`src/rtl/fifo_wr_arbiter.sv`:
```
// Round-robin write-side arbiter for the shared FIFO write port, plus the
// occupancy counter that drives full/empty and gates new grants.
module fifo_wr_arbiter #(
  parameter  int NREQ  = 4,
  parameter  int DW    = 8,
  parameter  int DEPTH = 16,
  localparam int IDW   = $clog2(NREQ),
  localparam int CW    = $clog2(DEPTH) + 1
) (
  input  logic                 clk,
  input  logic                 rst_n,
  input  logic                 flush,
  input  logic [NREQ-1:0]      req_valid,
  input  logic [NREQ*DW-1:0]   req_data,
  output logic [NREQ-1:0]      req_ready,
  output logic                 fifo_wr_en,
  output logic [IDW+DW-1:0]    fifo_wr_data,
  input  logic                 fifo_rd_en,
  output logic [CW-1:0]        fifo_count,
  output logic                 full,
  output logic                 empty,
  output logic [IDW-1:0]       grant_id,
  output logic                 err_underflow
);

  logic [IDW-1:0] rr_ptr;
  logic [IDW-1:0] sel;
  logic [IDW-1:0] cand;
  logic           found;
  logic           space;
  logic           rd_dec;
  logic [DW-1:0]  sel_data;
  int unsigned    idx;

  assign full   = (fifo_count == CW'(DEPTH));
  assign empty  = (fifo_count == '0);
  assign rd_dec = fifo_rd_en & ~empty;

  // The pending write strobe already owns a slot, so it counts against space;
  // a same-cycle read only frees a slot once it has reached the counter.
  assign space = (({1'b0, fifo_count} + {{CW{1'b0}}, fifo_wr_en}) < (CW + 1)'(DEPTH));

  always_comb begin
    req_ready = '0;
    sel       = '0;
    cand      = '0;
    found     = 1'b0;
    idx       = 0;
    if (rst_n && !flush && space) begin
      for (int unsigned k = 0; k < NREQ; k++) begin
        idx  = (32'(rr_ptr) + k) % NREQ;
        cand = IDW'(idx);
        if (!found && req_valid[cand]) begin
          found = 1'b1;
          sel   = cand;
        end
      end
      if (found) req_ready[sel] = 1'b1;
    end
  end

  assign sel_data = req_data[32'(sel)*DW +: DW];

  always_ff @(posedge clk) begin
    if (!rst_n) begin
      rr_ptr        <= '0;
      fifo_wr_en    <= 1'b0;
      fifo_wr_data  <= '0;
      fifo_count    <= '0;
      grant_id      <= '0;
      err_underflow <= 1'b0;
    end else if (flush) begin
      // An in-flight strobe is still presented this cycle but never counted.
      rr_ptr        <= '0;
      fifo_wr_en    <= 1'b0;
      fifo_count    <= '0;
      err_underflow <= 1'b0;
    end else begin
      fifo_wr_en <= found;
      if (found) begin
        fifo_wr_data <= {sel, sel_data};
        grant_id     <= sel;
        rr_ptr       <= (sel == IDW'(NREQ - 1)) ? '0 : sel + IDW'(1);
      end
      fifo_count <= fifo_count + CW'(fifo_wr_en) - CW'(rd_dec);
      if (fifo_rd_en && empty) err_underflow <= 1'b1;
    end
  end

endmodule

```
`config.mk`:
```
export PLATFORM = ihp-sg13g2
export DESIGN_NAME = fifo_wr_arbiter
export DESIGN_NICKNAME = d
export VERILOG_FILES = /design/src/rtl/fifo_wr_arbiter.sv
export SDC_FILE = /design/constraint.sdc
export NUM_CORES = 1
export LEC_CHECK = 0
export BUFFER_PORTS_ARGS = -buffer_cell sg13g2_buf_2
export CAP_MARGIN = 20
export CORE_ASPECT_RATIO = 1.1
export CORE_UTILIZATION = 45
export CTS_BUF_LIST = sg13g2_buf_4 sg13g2_buf_8
export CTS_CLUSTER_DIAMETER = 80
export DETAILED_ROUTE_END_ITERATION = 7
export GPL_TIMING_DRIVEN = 0
export PLACE_DENSITY = 0.89
export SLEW_MARGIN = 20
export SYNTH_ARGS = -nofsm -noshare
export SYNTH_HDL_FRONTEND = slang
export SYNTH_SLANG_ARGS = --single-unit
```
`constraint.sdc`:
```
create_clock -name clk -period 1.3 [get_ports clk]
set_clock_uncertainty 0.05 [all_clocks]
set_input_delay 0.065 -clock clk [delete_from_list [all_inputs] [get_ports clk]]
set_output_delay 0.065 -clock clk [all_outputs]
set_load 0.01 [all_outputs]
```
# Word-level counts from Yosys, hierarchy flattened
# Cells that the tools add are included.
[totals] reg_bits=21 output_inout_bits=25 wordCells=69 input_bits=40
[op_classes] n_bitwise=4 addsub=7 n_shift=1 order_cmp=7 muxes=28 eq_ne=2 reduce_logical=14
[op_table] operator="$shiftx 32x6->8" count=1
[op_table] operator="$lt 2x3->1 const B" count=5
[op_table] operator="$mux 1" count=14
[op_table] operator="$mux 2" count=7
[op_table] operator="$bmux 1 s2" count=4
[op_table] operator="$mux 4" count=2
[op_table] operator="$logic_and 1x1->1" count=7
[op_table] operator="$add 5x1->6" count=1
[op_table] operator="$lt 6x5->1 const B" count=1
[op_table] operator="$add 5x1->5" count=1
[op_table] operator="$eq 5x5->1 const B" count=1
[op_table] operator="$logic_not 5->1" count=1
[op_table] operator="$sub 5x1->5" count=1
[op_table] operator="$add 2x1->2 const B" count=2
[op_table] operator="$add 2x2->2 const B" count=2
[op_table] operator="$logic_not 1->1" count=4
[op_table] operator="$not 1->1" count=3
[op_table] operator="$demux 1 s2" count=1
[op_table] operator="$eq 2x2->1 const B" count=1
[op_table] operator="$ge 2x1->1 const B" count=1
[op_table] operator="$reduce_and 2->1" count=1
[op_table] operator="$reduce_or 2->1" count=1
[op_table] operator="$and 1x1->1" count=1

# Longest topological paths before layout
# Gate-level depths: netlist (run 1).
[depth] ltp_word=22 ltp_mapped=7 mapped_depth_nobuf=6

# Least setup slack after synthesis (run 1)
# Ideal clock, no wire load.
[synth_path] path_kind="reg2reg" startpoint="reg rr_ptr[0]" endpoint="reg fifo_wr_data[2]" setup_ns=0.122 path_stages_with_launch=8 synth_period_minus_slack_ns=1.253 arrival_time_ns=1.081 required_ns=1.128 path_buffers=1 slack_ns=0.047 cell_sequence="dfrbpq_1 -> nand2b_1 -> nand4_1 -> a221oi_1 -> buf_8 -> mux2_1 -> nand2_1 -> nand2_1"
[synth_via] elab_chain_len=18 word_cells_on_any_way=34 cone_classes="3 x add/sub; 1 x shift; 23 x mux; 7 x reduce/logical"
[synth_lines] element="from (decl)" line_no="26" source="logic [IDW-1:0] rr_ptr;"
[synth_lines] element="from (signal assigned)" line_no="83" source="rr_ptr <= (sel == IDW'(NREQ - 1)) ? '0 : sel + IDW'(1);"
[synth_lines] element="$bmux 1 s2" line_no="53" source="if (!found && req_valid[cand]) begin"
[synth_lines] element="$mux 1 (implied by the code)" line_no="53"
[synth_lines] element="$mux 1" line_no="53"
[synth_lines] element="$mux 1" line_no="49" source="if (rst_n && !flush && space) begin"
[synth_lines] element="$logic_not 1->1" line_no="53"
[synth_lines] element="$logic_and 1x1->1" line_no="53"
[synth_lines] element="$mux 1" line_no="53"
[synth_lines] element="$mux 1" line_no="49"
[synth_lines] element="$logic_not 1->1" line_no="53"
[synth_lines] element="$logic_and 1x1->1" line_no="53"
[synth_lines] element="$mux 1" line_no="53"
[synth_lines] element="$mux 1" line_no="49"
[synth_lines] element="$logic_not 1->1" line_no="53"
[synth_lines] element="$logic_and 1x1->1" line_no="53"
[synth_lines] element="$mux 2 or $mux 1 (tied branches)" line_no="53"
[synth_lines] element="$mux 2 or $mux 1 (tied branches) (2 in a row)" line_no="49"
[synth_lines] element="$shiftx 32x6->8 or $reduce_and 2->1 (tied branches)"
[synth_lines] element="to (signal assigned)" line_no="81" source="fifo_wr_data <= {sel, sel_data};"
[synth_lines] element="to (decl)" line_no="17" source="output logic [IDW+DW-1:0] fifo_wr_data,"
# Parallel ways exist; a longest one is shown, timed or not. The select of a mux whose other input is x is not followed.
# A chain may end at the register's enable or synchronous reset.

# Worst setup path in the final report (run 1)
[layout_path] startpoint="reg rr_ptr[0]" endpoint="reg fifo_wr_data[5]"
# Same word-level chain as after synthesis.

==> results.cfg, run 1 <==
[final_layout]
area_growth_pct = 52.7
regArea_sq_um = 938
fillers = 230
multi_input_area_sq_mm = 0.00127
fin_util_pct = 71.9
drive_gt1_share_pct = 37.4
diodes = 0
fin_cells = 270
layout.nets = 311

[worst_setup_path]
critPathLaunchType = flop
r2r_slack_ns = -0.11
startpoint = rr_ptr[0]
crit_fanout = 7
r2r-start = rr_ptr[0]
cp-end-kind = flop
worstPathArrival_ns = 1.43
critPathKind = reg2reg
r2r_end = fifo_wr_data[5]
endpoint = fifo_wr_data[5]
r2r_cells = 9
required_ns = 1.32

[pwr]
leakagePower_uw = 0.113
p_total_uw = 1410
p_per_area_mw_per_mm2 = 405
vdd.ir_drop.worst_mv = 5.11

[floorplan]
tap_cells = 0
start_util_pct = 47.1
core.rowCount = 19
placeableCoreArea_sq_mm = 0.00486
ioPinCount = 65
die_h_um = 110
die_w_um = 103
die_area_sq_mm = 0.0113

[sta]
hold_slack_ns = 0.00634
slew_viol_final = 0
worst_pin_slew_ns = 0.218
grt_setup_unrepaired = yes
timing.final.crit_share_pct = 109
setup_violations = 10
drv_fanout = 0
max_freq_ghz = 0.708
period_needed_ns = 1.41
hold_violations = 0
max_slew_margin_pct = 91.3
finalWorstSetupSlack_ns = -0.112

[logic_synthesis]
post-synth-top-count-cell = dfrbpq_1
ys_ff_latch = 19
yosys-top-cells-count = 19 x dfrbpq_1, 17 x nand2_1, 16 x mux2_1
yosysWarnings = 1
synth_top_area_share_pct = 40.7
yosysSeqAreaShare_pct = 40.7
synthCells = 146
yosysTopAreaCell = dfrbpq_1
dominantRegCellSynth = dfrbpq_1
synth.area.top_cells = dfrbpq_1 41%, mux2_1 13%, nand2_1 5.4%
ys_types = 29
synth.cell_area_sq_mm = 0.00229
syn_area_per_cell_sq_um = 15.7

[clocking]
htree_levels = 2
cts_buffer_depth = 2
cts_made_buffers = 5
clock_sinks = 19
clk_latency_ns = 0.19
clockRootBuffer = buf_4
path_clk_slew_ns = 0.04
cts_tree = built

[place]
hpwl_um = 4430
pre_cts_slack_ns = -0.385
gp_congestion = 0.515
dp.cells = 233
numPortBuffers = 64

[min_path]
hp-class = in2reg

[detailed_routing]
routed_wirelength_um = 6030
viasPerCell = 5.13
dr.pass1.iters = 4
drtIter0Drc = 157
ant_nets = 0
vias = 1386
routedWlPerCell_um = 22.3
drc_errors = 0

[global_route]
grtUsageTotal_pct = 7.12
grt_max_degree = 9
overflow = 0
antenna_found_initial = 0
grt_pass1_vias = 1332
grt_pass1_wl_um = 8730

[run_status]
violations = setup timing
status = finished, violations left

[run]
cap_violations = 0
## worst min path at each step
| stage | start | to | slack (ns) | cells after the start |
|---|---|---|---|---|
| 2_1_floorplan | rst_n | fifo_wr_data[8] | 0.10 | 1 |
| 3_3_place_gp | rst_n | fifo_wr_data[8] | 0.20 | 2 |
| 3_5_place_dp | rst_n | fifo_wr_data[9] | 0.20 | 2 |
| 4_1_cts | rst_n | fifo_wr_data[9] | 0.004 | 2 |
| 5_1_grt | rst_n | fifo_wr_data[8] | 0.002 | 2 |
| 6_report | rst_n | fifo_wr_data[8] | 0.006 | 2 |
## logic make-up (layout without fill, tap and decap cells)
kind of cell	after synthesis	after routing	synth area share [%]
AO/OA/AOI/OAI	24	24	10.5
XOR/XNOR	7	7	4.44
buffers and inverters	14	120	5.23
flip-flops	19	19	40.7
multiplexers	18	18	14.4
other	1	19	0.317
AND/OR/NAND/NOR	63	63	24.3
## metal layers
metal	up-vias	routed length (um)	global-route usage, %
Metal1	747	-	-
Metal2	604	3610	21.1
Metal3	35	2180	9.03
Metal4	0	239	0
Metal5	-	0	0
## sequential cells by signal, indices dropped and copies added, names as in the netlist
signal / count
err_underflow: 1
fifo_count: 5
fifo_wr_data: 10
fifo_wr_en: 1
rr_ptr: 2
## power by group
| part | switching, uW | internal [uW] |
|---|---|---|
| clock | 133 | 144 |
| sequential | 15.2 | 836 |
| combinational | 127 | 159 |
| total | 275 | 1140 |
## final cells by class
class	instances	area share, %
multi-input cells	112	36.3
repair buffers	102	27.6
flip-flops and latches	19	26.9
tie cells	19	3.95
clock buffers	5	2.08
plain buffers	4	1.77
inverters	8	1.35
clock inverters	1	0.156
## layout by cell type, fill, tap and decap left out, types with 3 or more instances in the layout
cell / count
nand2_1: 11
a22oi_1: 10
a21oi_1: 9
buf_2: 66
buf_1: 33
xnor2_1: 5
buf_8: 6
nand2_2: 6
buf_4: 5
dfrbpq_2: 4
o21ai_1: 4
and2_1: 6
nor2b_2: 3
mux2_1: 16
tiehi: 19
nor2_1: 11
inv_1: 7
nand2b_1: 7
nor3_1: 3
dfrbpq_1: 15
## metrics by stage
stage	area, sq um	TNS [ns]
2_1_floorplan	2420	0
3_3_place_gp	3000	-0.825
3_5_place_dp	3040	-3.15
4_1_cts	3310	-0.188
5_1_grt	3490	-1.42
6_report	3490	-0.589
## what timing repair did
item,CTS,global route
setup buffers,18,23
hold buffers,0,0
pin swaps,4,12
resized for setup,22,11
hold endpoints to repair,0,0
endpoints found under the setup margin,15,15
## critical path, cell delays in order, from the launching register on
cell      delay (ns)
dfrbpq_2        0.20
nand2b_1        0.08
nand4_1         0.16
a221oi_1        0.26
buf_8           0.14
buf_16          0.07
buf_1           0.07
mux2_1          0.17
nand2_2         0.04
nand2_2         0.05
Note: power is estimated with default switching activity, not from simulation.
==> run 2: changes to the inputs <==
SKIP_CTS_REPAIR_TIMING = 1   (was unset)
==> run 2 against run 1 <==
The run still ends with setup timing unresolved; non-clock buffer count shrank 10; largest power group unchanged; clock power shrank 1%; via count down 3.2%; highest routed layer unchanged; combinational power shrank 5%; global-route usage down 0.28 points; worst hold slack gained 0.0047 ns.
==> results.cfg, run 2 (synthesized netlist as in run 1, its figures left out) <==
[sta]
grt_setup_unrepaired = yes
finalWorstSetupSlack_ns = -0.105
worst_pin_slew_ns = 0.222
setup_violations = 11
slew_viol_final = 0
period_needed_ns = 1.41
max_freq_ghz = 0.712
drv_fanout = 0
timing.final.crit_share_pct = 108
hold_violations = 0
fin_setup_tns_ns = -0.542
max_slew_margin_pct = 91.1

[clocking]
clockRootBuffer = buf_4
cts_tree = built
path_clk_slew_ns = 0.04
cts_buffer_depth = 2
cts_made_buffers = 5
clk_latency_ns = 0.18
htree_levels = 2
clock_sinks = 19

[run]
cap_violations = 0

[global_route]
antenna_found_initial = 0
grt_pass1_vias = 1302
grtUsageTotal_pct = 6.84
grt_max_degree = 9
grt_pass1_wl_um = 8450
overflow = 0

[run_status]
violations = setup timing
status = finished, violations left

[final_layout]
final_common_cell = buf_2
layout_common_cells = 64 x buf_2, 26 x buf_1, 19 x tiehi, 16 x mux2_1, 15 x dfrbpq_1
multi_input_area_sq_mm = 0.00126
fin_cells = 260
regMostFlops = fifo_wr_data
drive_gt1_share_pct = 37.3
fin_util_pct = 69.7
diodes = 0
layout.nets = 301
regArea_sq_um = 938
area_growth_pct = 48.1
largest_reg_flops = 10
reg_top3 = fifo_wr_data (10), fifo_count (5), rr_ptr (2)
fillers = 250

[detailed_routing]
vias = 1342
dr.pass1.iters = 4
routedWlPerCell_um = 22.7
ant_nets = 0
viasPerCell = 5.16
drc_errors = 0
drtIter0Drc = 113
routed_wirelength_um = 5910

[worst_setup_path]
critPathBufInv = 3
cp-end-kind = flop
critPathKind = reg2reg
worstPathArrival_ns = 1.42
crit_family = simple AND/OR/NAND/NOR gates
critPathSlowestCell = a221oi_1
required_ns = 1.32
critPathLaunchType = flop
max_stage_delay_ns = 0.27
crit_fanout = 8
crit_chain = nand2b_1 -> nand4_1 -> a221oi_1 -> buf_8 -> buf_16 -> buf_1 -> mux2_1 -> nand2_1 -> nand2_1
cpMostUsedCell = nand2_1

[min_path]
hp-class = in2reg

[place]
pre_cts_slack_ns = -0.385
numPortBuffers = 64
hpwl_um = 4430
gp_congestion = 0.515
dp.cells = 233

[floorplan]
start_util_pct = 47.1
tap_cells = 0
die_w_um = 103
core.rowCount = 19
die_area_sq_mm = 0.0113
ioPinCount = 65
placeableCoreArea_sq_mm = 0.00486
die_h_um = 110

[pwr]
p_per_area_mw_per_mm2 = 412
p_total_uw = 1400
vdd.ir_drop.worst_mv = 5.41
leakagePower_uw = 0.115
[run 2: layout make-up]
cell class	count	area share [%]
plain buffers	4	1.82
repair buffers	92	25.4
inverters	8	1.34
clock inverters	1	0.161
clock buffers	5	2.14
flip-flops and latches	19	27.7
tie cells	19	4.07
multi-input cells	112	37.3
[run 2: worst paths after layout]
path | slack, ns | depth (start not counted) | endpoint | startpoint
worst max-delay path | -0.11 | 9 | fifo_wr_data[5] | rr_ptr[0]
worst min register to register | 0.23 | 2 | err_underflow | err_underflow
worst max register to register | -0.11 | 9 | fifo_wr_data[5] | rr_ptr[0]
worst min-delay path | 0.01 | 2 | fifo_wr_data[8] | rst_n
[run 2: power by group]
part | internal (uW) | switching (uW)
registers | 837 | 15.8
logic | 149 | 123
clock network | 143 | 129
[run 2: routing by layer]
metal | vias to the layer above | global-route usage (%) | routed length [um]
Metal5 | - | 0 | 0
Metal4 | 0 | 0 | 312
Metal3 | 43 | 8.80 | 2140
Metal2 | 575 | 20.1 | 3470
Metal1 | 724 | - | -
[run 2: stage by stage]
step | area (sq um) | hold WS [ns]
floorplan | 2420 | 0.104
global route | 3390 | -0.000601
finish | 3390 | 0.0111
CTS | 3110 | 0.00308
detailed placement | 3040 | 0.203
global placement | 3000 | 0.197
==> run 3: changes to the inputs <==
REMOVE_ABC_BUFFERS = 1   (was unset)
==> run 3 against run 2 <==
The flow still finishes with violations (setup timing); routed wire length is 0.19% higher; clock-buffer cell count unchanged; combinational power decreased by 5%; fmax increased by 2.1%; register-to-register slack improved by 0.03 ns; clock power increased by 4%; worst hold slack got worse by 0.0082 ns; largest cell class unchanged; largest power group unchanged; highest routed layer unchanged.
==> results.cfg, run 3 (synthesized netlist as in run 1, its figures left out) <==
[run_status]
status = finished, violations left
violations = setup timing

[place]
dp.cells = 229
place_area_sq_mm = 0.00297
gp_congestion = 0.501
hpwl_um = 4450
pre_cts_slack_ns = -0.145
numPortBuffers = 64

[min_path]
min_to = fifo_wr_data[8]
holdPathStages = 2
worst_hold_startpoint = rst_n
hp-class = in2reg

[final_layout]
layout_common_cells = 67 x buf_2, 19 x tiehi, 16 x mux2_1, 14 x dfrbpq_1, 12 x nor2_1
fin_cells = 246
layout.nets = 287
stdcell_area_sq_mm = 0.00323
area_growth_pct = 41.2
regMostFlops = fifo_wr_data
reg_top3 = fifo_wr_data (10), fifo_count (5), rr_ptr (2)
diodes = 0
fin_util_pct = 66.4
drive_gt1_share_pct = 39.0
largest_reg_flops = 10
fillers = 257
final_common_cell = buf_2

[global_route]
grt_pass1_vias = 1235
grt_max_degree = 9
overflow = 0
grt_pass1_wl_um = 8190
grtUsageTotal_pct = 6.77
antenna_found_initial = 0

[worst_setup_path]
crit_fanout = 8
critPathBufInv = 1
cp-end-kind = flop
cp.depth = 7
worstPathArrival_ns = 1.40
r2r-start = rr_ptr[0]
r2r_cells = 7
crit_chain = nand2b_1 -> nand4_1 -> a221oi_1 -> buf_4 -> mux2_2 -> nand2_2 -> nand2_1
r2r_slack_ns = -0.08
crit_family = simple AND/OR/NAND/NOR gates
critPathSlowestCell = a221oi_1
max_stage_delay_ns = 0.28
critPathLaunchType = flop
r2r_end = fifo_wr_data[0]
required_ns = 1.32
critPathKind = reg2reg

[clocking]
path_clk_slew_ns = 0.04
clk_latency_ns = 0.19
clock_sinks = 19
cts_tree = built
clockRootBuffer = buf_4
cts_buffer_depth = 2
htree_levels = 2
cts_made_buffers = 5

[floorplan]
die_area_sq_mm = 0.0113
tap_cells = 0
placeableCoreArea_sq_mm = 0.00486
core.rowCount = 19
ioPinCount = 65
start_util_pct = 47.1
die_w_um = 103
die_h_um = 110

[detailed_routing]
routed_wirelength_um = 5930
dr.pass1.iters = 4
ant_nets = 0
viasPerCell = 5.41
routedWlPerCell_um = 24.1
drc_errors = 0
vias = 1330
drtIter0Drc = 120

[pwr]
vdd.ir_drop.worst_mv = 3.48
comb_power_share_pct = 18.5
p_per_area_mw_per_mm2 = 431
seq_power_share_pct = 61.2
pwr-share-clk_pct = 20.3
leakagePower_uw = 0.122
p_sw_share_pct = 19.8
switchingPower_uw = 276
p_int_uw = 1120

[sta]
finalWorstSetupSlack_ns = -0.0759
drv_fanout = 0
setup_violations = 11
hold_slack_ns = 0.00287
period_needed_ns = 1.38
grt_setup_unrepaired = yes
slew_viol_final = 0
hold_violations = 0
timing.final.crit_share_pct = 106
max_freq_ghz = 0.727
max_slew_margin_pct = 90.2
worst_pin_slew_ns = 0.246

[run]
cap_violations = 0
-- run 3: cell types whose count changed in the layout (fill, tap and decap cells not counted), sizes merged --
cell | before | now
buf | 101 | 85
dlygate4sd3 | 0 | 2
-- run 3: area by class of cell --
class | count | area, sq um | share of cell area (%)
multi-input combinational | 112 | 1260 | 39.2
sequential | 19 | 940 | 29.1
timing repair buffer | 82 | 766 | 23.7
tie | 19 | 138 | 4.27
clock buffer | 5 | 72.6 | 2.25
inverter | 8 | 43.5 | 1.35
clock inverter | 1 | 5.44 | 0.169
-- run 3: routing by layer --
metal / share of wire (%) / vias to the layer above / wire length, um / track usage, %
Metal2: 61 / 580 / 3620 / 20.3
Metal1: - / 698 / - / -
Metal3: 33 / 52 / 1970 / 8.36
Metal5: 0 / - / 0 / 0
Metal4: 5.5 / 0 / 328 / 0
-- run 3: worst max-delay path by stage --
stage                      end     startpoint  slack, ns
6_report       fifo_wr_data[0]      rr_ptr[0]      -0.08
5_1_grt           req_ready[1]      rr_ptr[0]      -0.13
4_1_cts           req_ready[0]  fifo_count[1]      -0.22
3_5_place_dp   fifo_wr_data[1]          flush      -0.15
3_3_place_gp   fifo_wr_data[0]      rr_ptr[0]      -0.53
2_1_floorplan  fifo_wr_data[0]      rr_ptr[0]      -0.22
-- run 3: through the flow --
step	power (uW)	setup TNS (ns)
2_1_floorplan	987	-1.75
3_3_place_gp	1080	-5.45
3_5_place_dp	1090	-1.08
4_1_cts	1370	-1.37
5_1_grt	1440	-1.18
6_report	1390	-0.536
-- run 3: power groups by stage --
stage / logic, uW / registers, uW / clock network [uW]
2_1_floorplan: 123 / 865 / 0
3_3_place_gp: 221 / 859 / 0
3_5_place_dp: 232 / 860 / 0
4_1_cts: 233 / 851 / 285
5_1_grt: 279 / 855 / 311
6_report: 257 / 852 / 283
